$ cat src/rtl/cpu_types_pkg.sv
`default_nettype none
// ============================================================================
// Module      : cpu_types_pkg
// Description : Shared types for the 5-stage MIPS datapath and its hazard
//               control: register index, data word, next-PC select and the
//               hazard controller state.
// Revision    : 1.0 - initial release
// ============================================================================
package cpu_types_pkg;

  typedef logic [4:0]  regbits_t;
  typedef logic [31:0] word_t;

  // Next-PC source: sequential, jump target from ID, branch target from MEM
  typedef enum logic [1:0] {
    PC_NEXT   = 2'd0,
    PC_JUMP   = 2'd1,
    PC_BRANCH = 2'd2
  } pcsel_t;

  typedef enum logic [1:0] {
    RUN    = 2'd0,
    DWAIT  = 2'd1,
    HALTED = 2'd2
  } hzstate_t;

  // $zero never carries a real dependency
  localparam regbits_t c_REG_ZERO = 5'd0;

endpackage
`default_nettype wire

$ cat src/rtl/hazard_perf_counter.sv
`default_nettype none
// ============================================================================
// Module      : hazard_perf_counter
// Description : Saturating event counter with synchronous clear. Sticks at
//               all-ones instead of wrapping.
// Revision    : 1.0 - initial release
// ============================================================================
module hazard_perf_counter #(
  parameter int CNT_W = 32
) (
  input  logic             clk_i,
  input  logic             clr_i,
  input  logic             inc_i,
  output logic [CNT_W-1:0] cnt_o
);

  localparam logic [CNT_W-1:0] c_ONE = {{(CNT_W-1){1'b0}}, 1'b1};
  localparam logic [CNT_W-1:0] c_MAX = {CNT_W{1'b1}};

  logic [CNT_W-1:0] cnt_q;
  logic [CNT_W-1:0] cnt_d;

  // Step on each event until the counter reaches all-ones
  always_comb begin
    cnt_d = cnt_q;
    if (inc_i && (cnt_q != c_MAX)) begin
      cnt_d = cnt_q + c_ONE;
    end
  end

  // Count register; clear acts as the synchronous reset
  always_ff @(posedge clk_i) begin
    if (clr_i) begin
      cnt_q <= '0;
    end else begin
      cnt_q <= cnt_d;
    end
  end

  assign cnt_o = cnt_q;

endmodule
`default_nettype wire

$ cat src/rtl/pipeline_hazard_ctrl.sv
`default_nettype none
// ============================================================================
// Module      : pipeline_hazard_ctrl
// Description : Pipeline-register enable/flush and PC control for the 5-stage
//               MIPS datapath. Handles load-use stalls, dcache waits, branch
//               and jump flushes, icache misses and a sticky halt, and counts
//               stall and flush cycles.
// Revision    : 1.0 - initial release
// ============================================================================
module pipeline_hazard_ctrl
  import cpu_types_pkg::*;
#(
  parameter int CNT_W = 32
) (
  input  logic             CLK,
  input  logic             RST,
  input  logic             ihit,
  input  logic             dhit,
  input  logic [4:0]       idrsel1,
  input  logic [4:0]       idrsel2,
  input  logic             id_uses_rt,
  input  logic             idjmp,
  input  logic             exMemRead,
  input  logic [4:0]       exwsel,
  input  logic             memcuDRE,
  input  logic             memcuDWE,
  input  logic             mem_brtaken,
  input  logic             memcuHALT,
  output logic             pcW,
  output logic [1:0]       pc_sel,
  output logic             ifW,
  output logic             ifRST,
  output logic             idW,
  output logic             idRST,
  output logic             exW,
  output logic             exRST,
  output logic             memW,
  output logic             memRST,
  output logic             halt,
  output logic [CNT_W-1:0] stall_cnt,
  output logic [CNT_W-1:0] flush_cnt
);

  hzstate_t state_q;
  hzstate_t state_d;

  logic   dwait_req;
  logic   load_use;
  logic   pc_we;
  pcsel_t pc_src;
  logic   if_we, id_we, ex_we, mem_we;
  logic   if_fl, id_fl, ex_fl, mem_fl;
  logic   halt_w;
  logic   stall_inc;
  logic   flush_inc;

  // A memory op in MEM that the dcache has not finished freezes the whole pipe
  assign dwait_req = (memcuDRE | memcuDWE) & ~dhit;

  // Load in EX whose destination feeds the ID instruction; $zero is ignored
  assign load_use = exMemRead & (exwsel != c_REG_ZERO) &
                    ((exwsel == idrsel1) | (id_uses_rt & (exwsel == idrsel2)));

  // State register; reset aborts any wait or halt
  always_ff @(posedge CLK) begin
    if (RST) begin
      state_q <= RUN;
    end else begin
      state_q <= state_d;
    end
  end

  // Next state plus prioritized pipeline control decode
  always_comb begin
    state_d = state_q;
    pc_we   = 1'b1;
    pc_src  = PC_NEXT;
    if_we   = 1'b1;
    id_we   = 1'b1;
    ex_we   = 1'b1;
    mem_we  = 1'b1;
    if_fl   = 1'b0;
    id_fl   = 1'b0;
    ex_fl   = 1'b0;
    mem_fl  = 1'b0;
    halt_w  = 1'b0;

    if (memcuHALT) begin
      state_d = HALTED;
    end else begin
      case (state_q)
        RUN:     if (dwait_req) state_d = DWAIT;
        DWAIT:   if (dhit) state_d = RUN;
        HALTED:  state_d = HALTED;
        default: state_d = RUN;
      endcase
    end

    if (RST) begin
      pc_we  = 1'b0;
      if_fl  = 1'b1;
      id_fl  = 1'b1;
      ex_fl  = 1'b1;
      mem_fl = 1'b1;
    end else if (state_q == HALTED) begin
      pc_we  = 1'b0;
      if_we  = 1'b0;
      id_we  = 1'b0;
      ex_we  = 1'b0;
      mem_we = 1'b0;
      halt_w = 1'b1;
    end else if (dwait_req) begin
      // MEM/WB is written on the dhit cycle, so every stage holds here
      pc_we  = 1'b0;
      if_we  = 1'b0;
      id_we  = 1'b0;
      ex_we  = 1'b0;
      mem_we = 1'b0;
    end else if (mem_brtaken) begin
      // Kill the three younger instructions fetched down the wrong path
      pc_src = PC_BRANCH;
      if_fl  = 1'b1;
      id_fl  = 1'b1;
      ex_fl  = 1'b1;
    end else if (load_use) begin
      // One bubble; next cycle the load sits in MEM and forwarding covers it
      pc_we  = 1'b0;
      if_we  = 1'b0;
      id_fl  = 1'b1;
    end else if (idjmp) begin
      pc_src = PC_JUMP;
      if_fl  = 1'b1;
    end else if (!ihit) begin
      pc_we  = 1'b0;
      if_fl  = 1'b1;
    end
  end

  // A flushed stage is never also written
  assign ifW    = if_we  & ~if_fl;
  assign idW    = id_we  & ~id_fl;
  assign exW    = ex_we  & ~ex_fl;
  assign memW   = mem_we & ~mem_fl;
  assign ifRST  = if_fl;
  assign idRST  = id_fl;
  assign exRST  = ex_fl;
  assign memRST = mem_fl;
  assign pcW    = pc_we;
  assign pc_sel = pc_src;
  assign halt   = halt_w;

  // Performance events exclude reset cycles and freeze once halted
  assign stall_inc = ~RST & (state_q != HALTED) & ~pc_we;
  assign flush_inc = ~RST & (state_q != HALTED) & (if_fl | id_fl | ex_fl | mem_fl);

  hazard_perf_counter #(
    .CNT_W (CNT_W)
  ) u_stall_cnt (
    .clk_i (CLK),
    .clr_i (RST),
    .inc_i (stall_inc),
    .cnt_o (stall_cnt)
  );

  hazard_perf_counter #(
    .CNT_W (CNT_W)
  ) u_flush_cnt (
    .clk_i (CLK),
    .clr_i (RST),
    .inc_i (flush_inc),
    .cnt_o (flush_cnt)
  );

endmodule
`default_nettype wire

$ cat config.mk
export PLATFORM = ihp-sg13g2
export DESIGN_NAME = pipeline_hazard_ctrl
export DESIGN_NICKNAME = d
export VERILOG_FILES = /design/src/rtl/cpu_types_pkg.sv /design/src/rtl/hazard_perf_counter.sv /design/src/rtl/pipeline_hazard_ctrl.sv
export SDC_FILE = /design/constraint.sdc
export NUM_CORES = 1
export LEC_CHECK = 0
export ABC_AREA = 0
export BUFFER_PORTS_ARGS = -buffer_cell sg13g2_buf_2
export CAP_MARGIN = 20
export CELL_PAD_IN_SITES_DETAIL_PLACEMENT = 1
export CELL_PAD_IN_SITES_GLOBAL_PLACEMENT = 1
export CORE_MARGIN = 22
export CORE_UTILIZATION = 47
export DETAILED_ROUTE_END_ITERATION = 12
export GPL_ROUTABILITY_DRIVEN = 0
export PLACE_DENSITY_LB_ADDON = 0.1
export SLEW_MARGIN = 20
export SYNTH_ARGS = -nofsm -noshare
export SYNTH_HDL_FRONTEND = slang
export SYNTH_SLANG_ARGS = --single-unit
$ cat constraint.sdc
create_clock -name CLK -period 3.8 [get_ports CLK]
set_input_delay 0.38 -clock CLK [delete_from_list [all_inputs] [get_ports CLK]]
set_output_delay 0.38 -clock CLK [all_outputs]
set_load 0.03 [all_outputs]
==> flow_results.org, run 1 <==
** Worst setup path
- Logic depth of the worst register-to-register path :: 8
- By instance count, the cell type seen most on the critical path is buf_2.
- Crit. Startpoint :: exwsel[3]
- The worst setup path is captured at an output pin.
- Data arrival, critical path :: roughly 1.6 ns
- Data on the critical path is required at its endpoint by 3.42 ns.
- Of all nets on the critical path, the largest fanout is 6.
- STA classifies the critical path startpoint as an input pin.
- The worst setup path is of the in2out kind.
- For this run, the slowest stage of the critical path takes roughly 0.29 ns.
- Traced cell by cell, the critical path runs through buf_2 > xor2_1 > nor3_1 > a22oi_1 > nor2_1 > o21ai_1 > a21o_1 > buf_2.
- The worst register-to-register path begins at u_flush_cnt.cnt_o[7].
- The largest individual stage delay along the critical path comes from the cell nor2_1.

** Clock network
- Worst-case clock buffer depth :: 2
- After clock tree synthesis, the clock-pin slew on the worst setup and hold paths is 0.03 ns.
- CTS built an H-tree with a depth of 4.
- TritonCTS sink count :: 66
- Hold repair after CTS inserted 0 buffers.
- TritonCTS built the clock tree.
- Clock latency on the worst-skew pair, taken at its later pin, is 0.34 ns.
- Post-CTS repair changed the size of 0 cells.
- Total clock buffers created by CTS :: 17
- CTS placed an instance of buf_4 at the clock tree root.
- The number of setup buffers added after CTS is 0.

** Timing
- Setup violations remaining at the end of the flow were counted as 0.
- Fraction of the cycle the final worst path needs :: 0.522
- The worst path needs 1.98 ns of the cycle, external delays included.
- Max-fanout violation count :: 1
- For the pin with the worst max-slew slack, the measured transition is between 0.4 and 0.5 ns.
- Number of max-slew violations in the final report :: 0
- For this run, the top clock speed supported by timing is 504 MHz.
- Setup slack closes at 1.82 ns.
- The number of hold violations in the final report came to 0.
- Final total negative setup slack :: 0 ns
- Unrepaired setup endpoints after global routing :: false
- Relative slew margins :: 0.811
- Final Skew :: 0.00625 ns

** Logic synthesis
- Compound-gate portion of the synthesized area :: 0.112
- The average instance in the mapped netlist occupies roughly 15 um2.
- Warnings, synthesis :: 1
- Counting every instance in the synthesized netlist gives roughly 500.
- Number of library cell types mapped by synthesis :: 33
- Of the total synthesized cell area, the portion taken by AND, OR, NAND and NOR gates is 0.296.
- The synthesized netlist occupies a cell area of 7610 um2.
- In this run, synthesis produced a sequential element count of 66.
- Post-synth top flop :: dfrbpq_1
- After synthesis, the largest family of logic cells by area is simple AND/OR/NAND/NOR gates.
- Sequential share of the synthesized area :: 0.425
- Xor and xnor fraction of the mapped netlist area :: 0.0477
- Multiplexer area fraction after synthesis :: 0.0381

** Route
- Count of routing violations after the opening detailed-route iteration :: between 200 and 250
- After detailed routing, the average wire length per cell comes to 25.3 um.
- Pre-antenna DRT Iters :: 4
- Wire segments on Metal4 add up to 252 um in the final route.
- Metal3 layer wire length in the routed design :: 6110 um
- Final ANT Viol Nets :: 0
- Via density per instance :: approximately 5.7
- For this block, wires on Metal2 add up to 11000 um.
- DRT Wirelength :: 17300 um
- The routed layout has 3911 vias.
- Residual DRC count :: 0

** Cells and area
- Antenna cells :: 0
- Most common library cell in the layout ignoring fill and taps :: buf_2
- Relative to the synthesized area, the layout overhead comes to 21.3%.
- Fraction of layout instances using a drive strength above 1 :: 0.186
- The final layout contains around 700 nets.
- Leading cell types in the layout, fill and taps excluded :: buf_2, dfrbpq_1, tiehi

** GRT
- First-pass GRT wire length :: 27600 um
- Entering global routing, the biggest net connects 17 pins.
- Antenna violations before repair :: 0
- Global route total overflow :: 0
- The via count of the first global-routing pass was 4051.
- Global routing usage summed across all routing layers :: 0.0825

** Floorplan
- The die covers 29300 um2.
- The die is between 150 and 200 um wide.
- Starting Density :: 0.482
- Area of the core region :: 15800 um2
- Number of placed I/O pins :: 102
- In this run the vertical extent of the chip is 171 um.
- Inserted tap cell count :: 0
- In this run the core area contains 33 standard-cell rows.

** Status
- The run finished, with violations left.
- The checks that failed: fanout limit.

** Min path
- Hold Path Stages :: 3
- Kind of path behind the tightest hold check :: in2reg
- Hold path startpoint :: memcuHALT

** Flow run
- Max-cap violations :: 0

** Power
- Static Leak :: about 370 nW
- Pwr dens :: 171 nW/um2
- IR analysis of the VDD net gives a maximum drop of 6050 uV.

** Place
- Buffers placed on the I/O ports in this run total 101.
- The HPWL after detailed placement is 13600 um.
- Timing analysis after detailed placement gives a worst setup slack of 1.63 ns.
-- critical path: cells and delay by family --
family / cells / cell delay, ns
compound gates: 3 / 0.47
xor+xnor: 1 / 0.11
buf+inv: 2 / 0.19
simple gates: 2 / 0.45
-- worst paths after layout --
check	to	slack, ns
setup reg to reg	u_flush_cnt.cnt_o[5]	1.84
hold / removal	state_q[1]	0.23
setup / recovery	ifRST	1.82
hold reg to reg	state_q[0]	0.33
-- logic make-up (layout without fill, tap and decap cells) --
group	count (synthesis)	count (layout)
other	1	66
buffers and inverters	70	191
multiplexers	16	16
AND/OR/NAND/NOR	238	238
flip-flops	66	66
XOR/XNOR	25	25
AO/OA/AOI/OAI	82	82
-- state kept, by name, summed over array words and instances, names as in the netlist --
register	cells
u_stall_cnt.cnt_o	32
state_q	2
u_flush_cnt.cnt_o	32
-- metal layers --
| layer | GRT usage | vias up | part of all wire |
|---|---|---|---|
| Metal5 | 0 | - | 0 |
| Metal4 | 0 | 0 | 0.015 |
| Metal3 | 0.104 | 75 | 0.35 |
| Metal1 | - | 2073 | - |
| Metal2 | 0.243 | 1763 | 0.63 |
-- where the power goes --
| group | switching, mW | total [mW] | internal [mW] |
|---|---|---|---|
| Combinational | 0.0585 | 0.0860 | 0.0275 |
| Sequential | 0.00238 | 0.945 | 0.943 |
| Clock | 0.218 | 0.546 | 0.328 |
| Total | 0.279 | 1.58 | 1.30 |
-- synthesized netlist by cell type, types with 8 or more instances --
cell type | instances | area share
and4_1 | 11 | 0.021
nor3_1 | 15 | 0.018
nor2_1 | 56 | 0.053
nand2_1 | 30 | 0.029
inv_1 | 33 | 0.024
dfrbpq_1 | 66 | 0.42
xnor2_1 | 18 | 0.034
and2_1 | 14 | 0.017
nor4_1 | 14 | 0.020
buf_1 | 17 | 0.016
buf_2 | 8 | 0.0095
nor2b_1 | 18 | 0.021
nand4_1 | 20 | 0.029
nand3_1 | 35 | 0.042
a21oi_1 | 31 | 0.037
mux2_1 | 16 | 0.038
a21o_1 | 24 | 0.040
o21ai_1 | 21 | 0.025
-- metrics by stage --
stage                     instances  total power [mW]  cell area (um2)   util  hold slack [ns]
after floorplan                 563              1.02             8080      -            0.279
after global placement          653              1.04             8760  0.554            0.291
after detailed placement        653              1.04             8760  0.554            0.322
after CTS                       684              1.59             9230  0.584            0.217
after global routing            684              1.63             9230  0.584            0.229
final                           684              1.58             9230  0.584            0.234
-- layout make-up --
class | instances | area (um2)
fillers | 1141 | 6580
multi-input cells | 361 | 3760
flip-flops and latches | 66 | 3230
repair buffers | 126 | 1100
tie cells | 66 | 479
clock buffers | 17 | 392
inverters | 34 | 191
clock inverters | 14 | 76.2
Power figures use the tool's default switching activity.
==> inputs of run 2 (changes only) <==
--- a/config.mk
+++ b/config.mk
@@ -11,7 +11,7 @@
 export CELL_PAD_IN_SITES_DETAIL_PLACEMENT = 1
 export CELL_PAD_IN_SITES_GLOBAL_PLACEMENT = 1
 export CORE_MARGIN = 22
-export CORE_UTILIZATION = 47
+export CORE_UTILIZATION = 43
 export DETAILED_ROUTE_END_ITERATION = 12
 export GPL_ROUTABILITY_DRIVEN = 0
 export PLACE_DENSITY_LB_ADDON = 0.1
==> constraint.sdc (replaced) <==
create_clock -name CLK -period 2.05 [get_ports CLK]
set_input_delay 0.205 -clock CLK [delete_from_list [all_inputs] [get_ports CLK]]
set_output_delay 0.205 -clock CLK [all_outputs]
set_load 0.03 [all_outputs]
==> run 2 against run 1 <==
- clock-buffer cell count unchanged
- non-clock buffer count up 7
- cell count is 1.0% higher
- clock skew shrank 0.0018 ns
- the flow still finishes with violations (fanout limit)
==> flow_results.org, run 2 (synthesis results as in run 1) <==
** Route
- Metal4 wire len :: roughly 210 um
- Average wire per cell in the routed design :: 24.2 um
- After detailed routing, the number of vias per cell comes to 5.55.
- Residual DRC count :: 0
- Summed over all nets, wire length on Metal3 after detailed routing comes to 6180 um.
- For this block, the via count after detailed routing is 3837.
- The detailed router put a total of around 10000 um of wire on Metal2.
- DRT Wirelength :: 16800 um
- Once detail routing completed, the nets flagged for antenna violations numbered 0.
- Count of routing violations after the opening detailed-route iteration :: 165
- Pre-antenna DRT Iters :: 4

** Power
- Across the VDD grid, the largest voltage drop is between 5000 and 6000 uV.
- Dividing total power by cell area gives a power density of 313 nW/um2.
- In this run the static leakage power is 486 nW.

** Worst setup path
- Critical path class :: reg2reg
- In this run the worst path has a maximum fanout of 7.
- Type of element capturing the critical path :: flip-flop
- Delay contributed by the slowest stage of the critical path :: 0.32 ns
- At the worst endpoint, the required time is 2.26 ns.
- Data arrival, critical path :: 2.04 ns
- Element type at the critical path start :: flip-flop
- Slowest CP cell :: nand4_1
- Critical path cell sequence :: nand4_1 > nor4_2 > and3_1 > buf_1 > buf_1 > nor4_1 > xnor2_1 > nor2_1
- Together, buffers and inverters on the worst path number 2.
- Most used cell along the critical path :: buf_1
- Largest delay share family, worst path :: simple AND/OR/NAND/NOR gates

** GRT
- The via count of the first global-routing pass was 4070.
- Pin count of the biggest net entering global routing :: 17
- For this run the aggregate overflow at the end of global routing stands at 0.
- The first global-routing pass estimated 27000 um of wire.
- Antenna violations before repair :: 0
- Across every metal layer, demand over resource in global routing totals 0.0748.

** Cells and area
- From synthesis to final layout, the design area changed by 22.2%.
- The final layout contains ~710 nets.
- Layout fillers :: 1256
- Most common library cell in the layout ignoring fill and taps :: buf_2
- Post-layout util :: 0.529
- In the final layout, the share of cells above drive strength 1 is 0.188.
- Leading cell types in the layout, fill and taps excluded :: buf_2, dfrbpq_1, tiehi
- Antenna cells :: 0

** Clock network
- Clock tree synthesis found a total of 66 sinks.
- Gates resized during post-CTS repair numbered 0.
- The tree is rooted in a buf_4.
- TritonCTS built the clock tree.
- Worst-case clock buffer depth :: 2
- For this design, the CTS-stage hold fixing added 0 buffers.
- In this run the number of H-tree levels came out at 4.
- After clock tree synthesis, the clock-pin slew on the worst setup and hold paths is 0.03 ns.
- In this run the post-CTS setup repair buffer count came out at 0.
- Clock network latency to the later pin of the worst-skew pair :: 0.33 ns
- Total clock buffers created by CTS :: 17

** Floorplan
- Number of placed I/O pins :: 102
- Num rows :: 35
- Inserted tap cell count :: 0
- The initial utilization of the core area, before any placement, comes to 0.433.
- Measured along the x axis, the die boundary spans between 150 and 200 um.
- Chip Height :: 177 um
- Area of the core region :: 17600 um2
- Area enclosed by the die boundary :: 31300 um2

** Timing
- Transition at the pin with the smallest max-transition slack :: 0.547 ns
- Final Skew :: around 0.0045 ns
- For the finished layout, the period the worst path requires is 1.83 ns.
- Fraction of the cycle the final worst path needs :: 0.893
- Total setup violations reported at the end of the flow :: 0
- Setup total negative slack on the finished layout was measured at 0 ns.
- Hold Violations, Final :: 0
- The total count of max-transition violations in the final report was 0.
- The number of max-fanout violations in the final report came to 1.
- For this run, the top clock speed supported by timing is between 500 and 600 MHz.
- Setup slack of the critical path after layout :: 0.219 ns
- Unrepaired setup endpoints after global routing :: false
- Measured against its own limit, the worst slew margin works out to 0.782.

** Status
- Outcome :: finished, violations left
- Failing checks :: fanout limit

** Place
- OpenSTA, run right after detailed placement, puts the worst setup slack at 0.279 ns.
- HPWL reported at the end of detailed placement :: 13800 um
- During placement, the flow inserted port buffers numbering 101.

** Flow run
- Max-cap violations :: 0

** Min path
- The path class of the tightest hold or removal check is in2reg.
==> run 2: cell types whose count changed in the layout (fill, tap and decap cells not counted) <==
cell,previous run,this run
buf_1,25,29
buf_2,101,103
buf_8,16,17
==> run 2: report_power, final <==
part	internal (mW)	switching, mW	total, mW
clock network	0.608	0.392	1.00
logic	0.0537	0.109	0.162
registers	1.75	0.00433	1.75
total	2.41	0.505	2.91
==> run 2: worst min-delay path: cells and delay by family <==
kind	cells	cell delay, ns
AOI/OAI and AO/OA	1	0.05
buffers and inverters	2	0.09
==> run 2: worst paths after layout <==
check | start | end | slack, ns | cells after the start
worst max register to register | u_flush_cnt.cnt_o[7] | u_flush_cnt.cnt_o[1] | 0.22 | 8
worst min-delay path | memcuHALT | state_q[1] | 0.06 | 3
worst min register to register | state_q[0] | state_q[0] | 0.32 | 2
worst max-delay path | u_flush_cnt.cnt_o[7] | u_flush_cnt.cnt_o[1] | 0.22 | 8
==> run 2: metrics by stage <==
stage          std cells  hold slack (ns)  power, mW  area [um2]
2_1_floorplan        563            0.279       1.88        8080
3_3_place_gp         660            0.296       1.93        8830
3_5_place_dp         660            0.321       1.93        8830
4_1_cts              691           0.0433       2.94        9300
5_1_grt              691           0.0322       3.02        9300
6_report             691           0.0593       2.91        9300
==> run 2: cell type report <==
cell class / instances / area [um2] / share of cell area
Clock buffer: 17 / 392 / 0.0421
Clock inverter: 14 / 76.2 / 0.00819
Inverter: 34 / 191 / 0.0205
Multi-Input combinational cell: 361 / 3760 / 0.404
Sequential cell: 66 / 3230 / 0.348
Tie cell: 66 / 479 / 0.0515
Timing Repair Buffer: 133 / 1170 / 0.126
==> run 2: metal layers <==
layer	global-route usage	vias up	share of wire
Metal1	-	2078	-
Metal2	0.214	1719	0.62
Metal3	0.0985	40	0.37
Metal4	0.000730	0	0.013
Metal5	0	-	0
==> inputs of run 3 (changes only) <==
--- a/config.mk
+++ b/config.mk
@@ -14,6 +14,7 @@
 export CORE_UTILIZATION = 43
 export DETAILED_ROUTE_END_ITERATION = 12
 export GPL_ROUTABILITY_DRIVEN = 0
+export MAX_ROUTING_LAYER = Metal4
 export PLACE_DENSITY_LB_ADDON = 0.1
 export SLEW_MARGIN = 20
 export SYNTH_ARGS = -nofsm -noshare
==> run 3 against run 2 <==
- the flow still finishes with violations (fanout limit)
- hold slack worse by 0.0037 ns
- non-clock buffer count unchanged
- critical path depth unchanged
- cell count unchanged
- power about the same
- utilization unchanged
- die area unchanged
- clock power about the same
- wire length about the same
- critical endpoint unchanged
- largest cell class unchanged
- largest power group unchanged
==> flow_results.org, run 3 (synthesis results as in run 1) <==
** Route
- Final ANT Viol Nets :: 0
- The final layout contains routed wiring with a total length of 16800 um.
- After detailed routing, the number of remaining DRC violations is 0.
- After detailed routing, the Metal4 layer carries between 200 and 250 um of wire.
- Summing over every cut layer, the via total after detailed routing is 3824.
- In this run, the number of DRC markers left after iteration 0 of detailed routing was approximately 200.
- In the routed layout, each cell is associated on average with a via count of about 5.5.
- Wire length the detailed router placed on Metal2 :: 10400 um
- For this run, the detailed router's first-pass iteration total came to 4.
- Average wire per cell in the routed design :: roughly 24 um
- Metal3 layer wire length in the routed design :: 6180 um

** Floorplan
- Starting Density :: 0.433
- The core region is between 15000 and 20000 um2.
- The floorplan step defined a die boundary enclosing approximately 31000 um2.
- Chip Height :: 177 um
- The design received a total of 0 well taps at floorplan.
- Num rows :: 35
- Measured along the x axis, the die boundary spans approximately 180 um.
- For this design the top-level I/O count stands at 102.

** Clock network
- No sink is reached through more buffers than the 2 on the longest clock path.
- Hold buffers post-CTS :: 0
- In this run the post-CTS setup repair buffer count came out at 0.
- Counting the buffers created by CTS gives 17.
- At the later pin of the worst-skew pair, clock insertion delay measures 0.33 ns.
- The tree built by TritonCTS fans out to 66 sinks.
- The number of gates resized after CTS was 0.
- Clock-pin slew reported for the worst setup and hold paths after clock tree synthesis :: 0.03 ns
- TritonCTS built the clock tree.
- Number of levels in the clock H-tree :: 4
- The cell sitting at the root of the clock tree is a buf_4.

** Worst setup path
- Worst path required time :: 2.26 ns
- On the worst path, the slowest cell contributes a delay of 0.32 ns.
- For this design, the slowest cell found on the critical path is nand4_1.
- Element type at the critical path start :: flip-flop
- The worst setup path is of the reg2reg kind.
- The startpoint identified for the worst register-to-register timing path is u_flush_cnt.cnt_o[7].
- Along the worst path, the maximum fanout reaches 7.
- Data arrival, critical path :: 2.02 ns
- Most used cell along the critical path :: buf_1
- Type of element capturing the critical path :: flip-flop
- Critical path cell sequence :: nand4_1 > nor4_2 > and3_1 > buf_1 > buf_1 > nor4_1 > xnor2_1 > nor2_1
- Crit. Startpoint :: u_flush_cnt.cnt_o[7]

** GRT
- Antenna violations before repair :: 0
- The via count of the first global-routing pass came to a little over 4k.
- Entering global routing, the biggest net connects 17 pins.
- Global route total overflow :: 0
- For this run, the total global-route usage over all layers was measured as 0.104.
- First-pass GRT wire length :: ~27000 um

** Timing
- Final total negative setup slack :: 0 ns
- The total count of max-transition violations in the final report was 0.
- Fmax achieved :: 551 MHz
- In this run the tightest slew margin relative to its limit is 0.787.
- Unrepaired setup endpoints after global routing :: false
- Dividing the final minimum period by the clock period gives 0.886.
- Final min period :: 1.82 ns
- The worst path meets setup with 0.234 ns of slack.
- Max-fanout violation count :: 1
- Final Skew :: 0.00446 ns
- Transition at the pin with the smallest max-transition slack :: about 0.53 ns
- The number of hold violations in the final report is 0.
- Setup violations remaining at the end of the flow were counted as 0.

** Cells and area
- Layout fillers :: 1256
- Relative to the synthesized area, the layout overhead comes to 22.2%.
- Leading cell types in the layout, fill and taps excluded :: buf_2, dfrbpq_1, tiehi
- Most common library cell in the layout ignoring fill and taps :: buf_2
- For this run, the post-layout net count is around 700.
- Post-layout util :: 0.529
- Antenna cells :: 0
- Of the cells placed in the final design, the portion with a size suffix greater than 1 is 0.188.

** Power
- Cell Int Power :: 2.41 mW
- Across the VDD grid, the largest voltage drop is 5480 uV.
- Share of power burned in registers :: 0.601
- Pwr dens :: 313 nW/um2
- Clk network pwr share :: 0.343
- In this run the power spent charging and discharging nets is 0.505 mW.
- Combinational group share of total power :: 0.056
- Switch share :: 0.173
- In this run the static leakage power is 486 nW.

** Status
- Outcome :: finished, violations left
- The final reports fail on fanout limit.

** Place
- The wire-length estimate of the detail-placed layout is 13800 um.
- The count of buffers added on input and output ports is 101.
- Timing analysis after detailed placement gives a worst setup slack of 0.279 ns.

** Flow run
- The tool flagged a number of max-cap violations equal to 0.

** Min path
- In this run the worst hold path is classified as in2reg.
- The startpoint identified for the worst hold timing path is memcuHALT.
==> run 3: cell counts in the layout (fill, tap and decap cells not counted) <==
Identical to the previous run, type by type.
==> run 3: worst max-delay path: cells and delay by family (launching register included) <==
| kind | cells | cell delay [ns] |
|---|---|---|
| xor gates and xnor gates | 1 | 0.12 |
| DFF | 1 | 0.25 |
| buffers and inverters | 2 | 0.32 |
| and+or+nand+nor | 5 | 1.01 |
==> run 3: metal layers <==
| layer | GRT usage | vias up | share of wire |
|---|---|---|---|
| Metal1 | - | 2081 | - |
| Metal2 | 0.214 | 1703 | 0.62 |
| Metal3 | 0.0984 | 40 | 0.37 |
| Metal4 | 0.000730 | 0 | 0.012 |
| Metal5 | - | - | 0 |
==> run 3: layout make-up <==
class | instances | area, um2 | share of cell area
tie cells | 66 | 479 | 0.0515
flip-flops and latches | 66 | 3230 | 0.348
clock inverters | 14 | 76.2 | 0.00819
inverters | 34 | 191 | 0.0205
multi-input cells | 361 | 3760 | 0.404
repair buffers | 133 | 1170 | 0.126
clock buffers | 17 | 392 | 0.0421
==> run 3: path summary, 6_finish.rpt <==
kind	depth (start not counted)	slack (ns)	endpoint
max	8	0.23	u_flush_cnt.cnt_o[1]
max reg2reg	8	0.23	u_flush_cnt.cnt_o[1]
min reg2reg	2	0.32	state_q[0]
min	3	0.06	state_q[1]
==> run 3: stage by stage <==
stage	area [um2]	hold slack, ns	total power, mW	cells
after floorplan	8080	0.279	1.88	563
after global placement	8830	0.296	1.93	660
after detailed placement	8830	0.321	1.93	660
after CTS	9300	0.0433	2.94	691
after global routing	9300	0.0323	3.02	691
final	9300	0.0557	2.91	691
==> run 3: power by group through the flow <==
stage	registers (mW)	clock network, mW	logic [mW]
2_1_floorplan	1.77	0	0.110
3_3_place_gp	1.77	0	0.157
3_5_place_dp	1.77	0	0.161
4_1_cts	1.75	1.03	0.161
5_1_grt	1.75	1.09	0.182
6_report	1.75	1.00	0.163
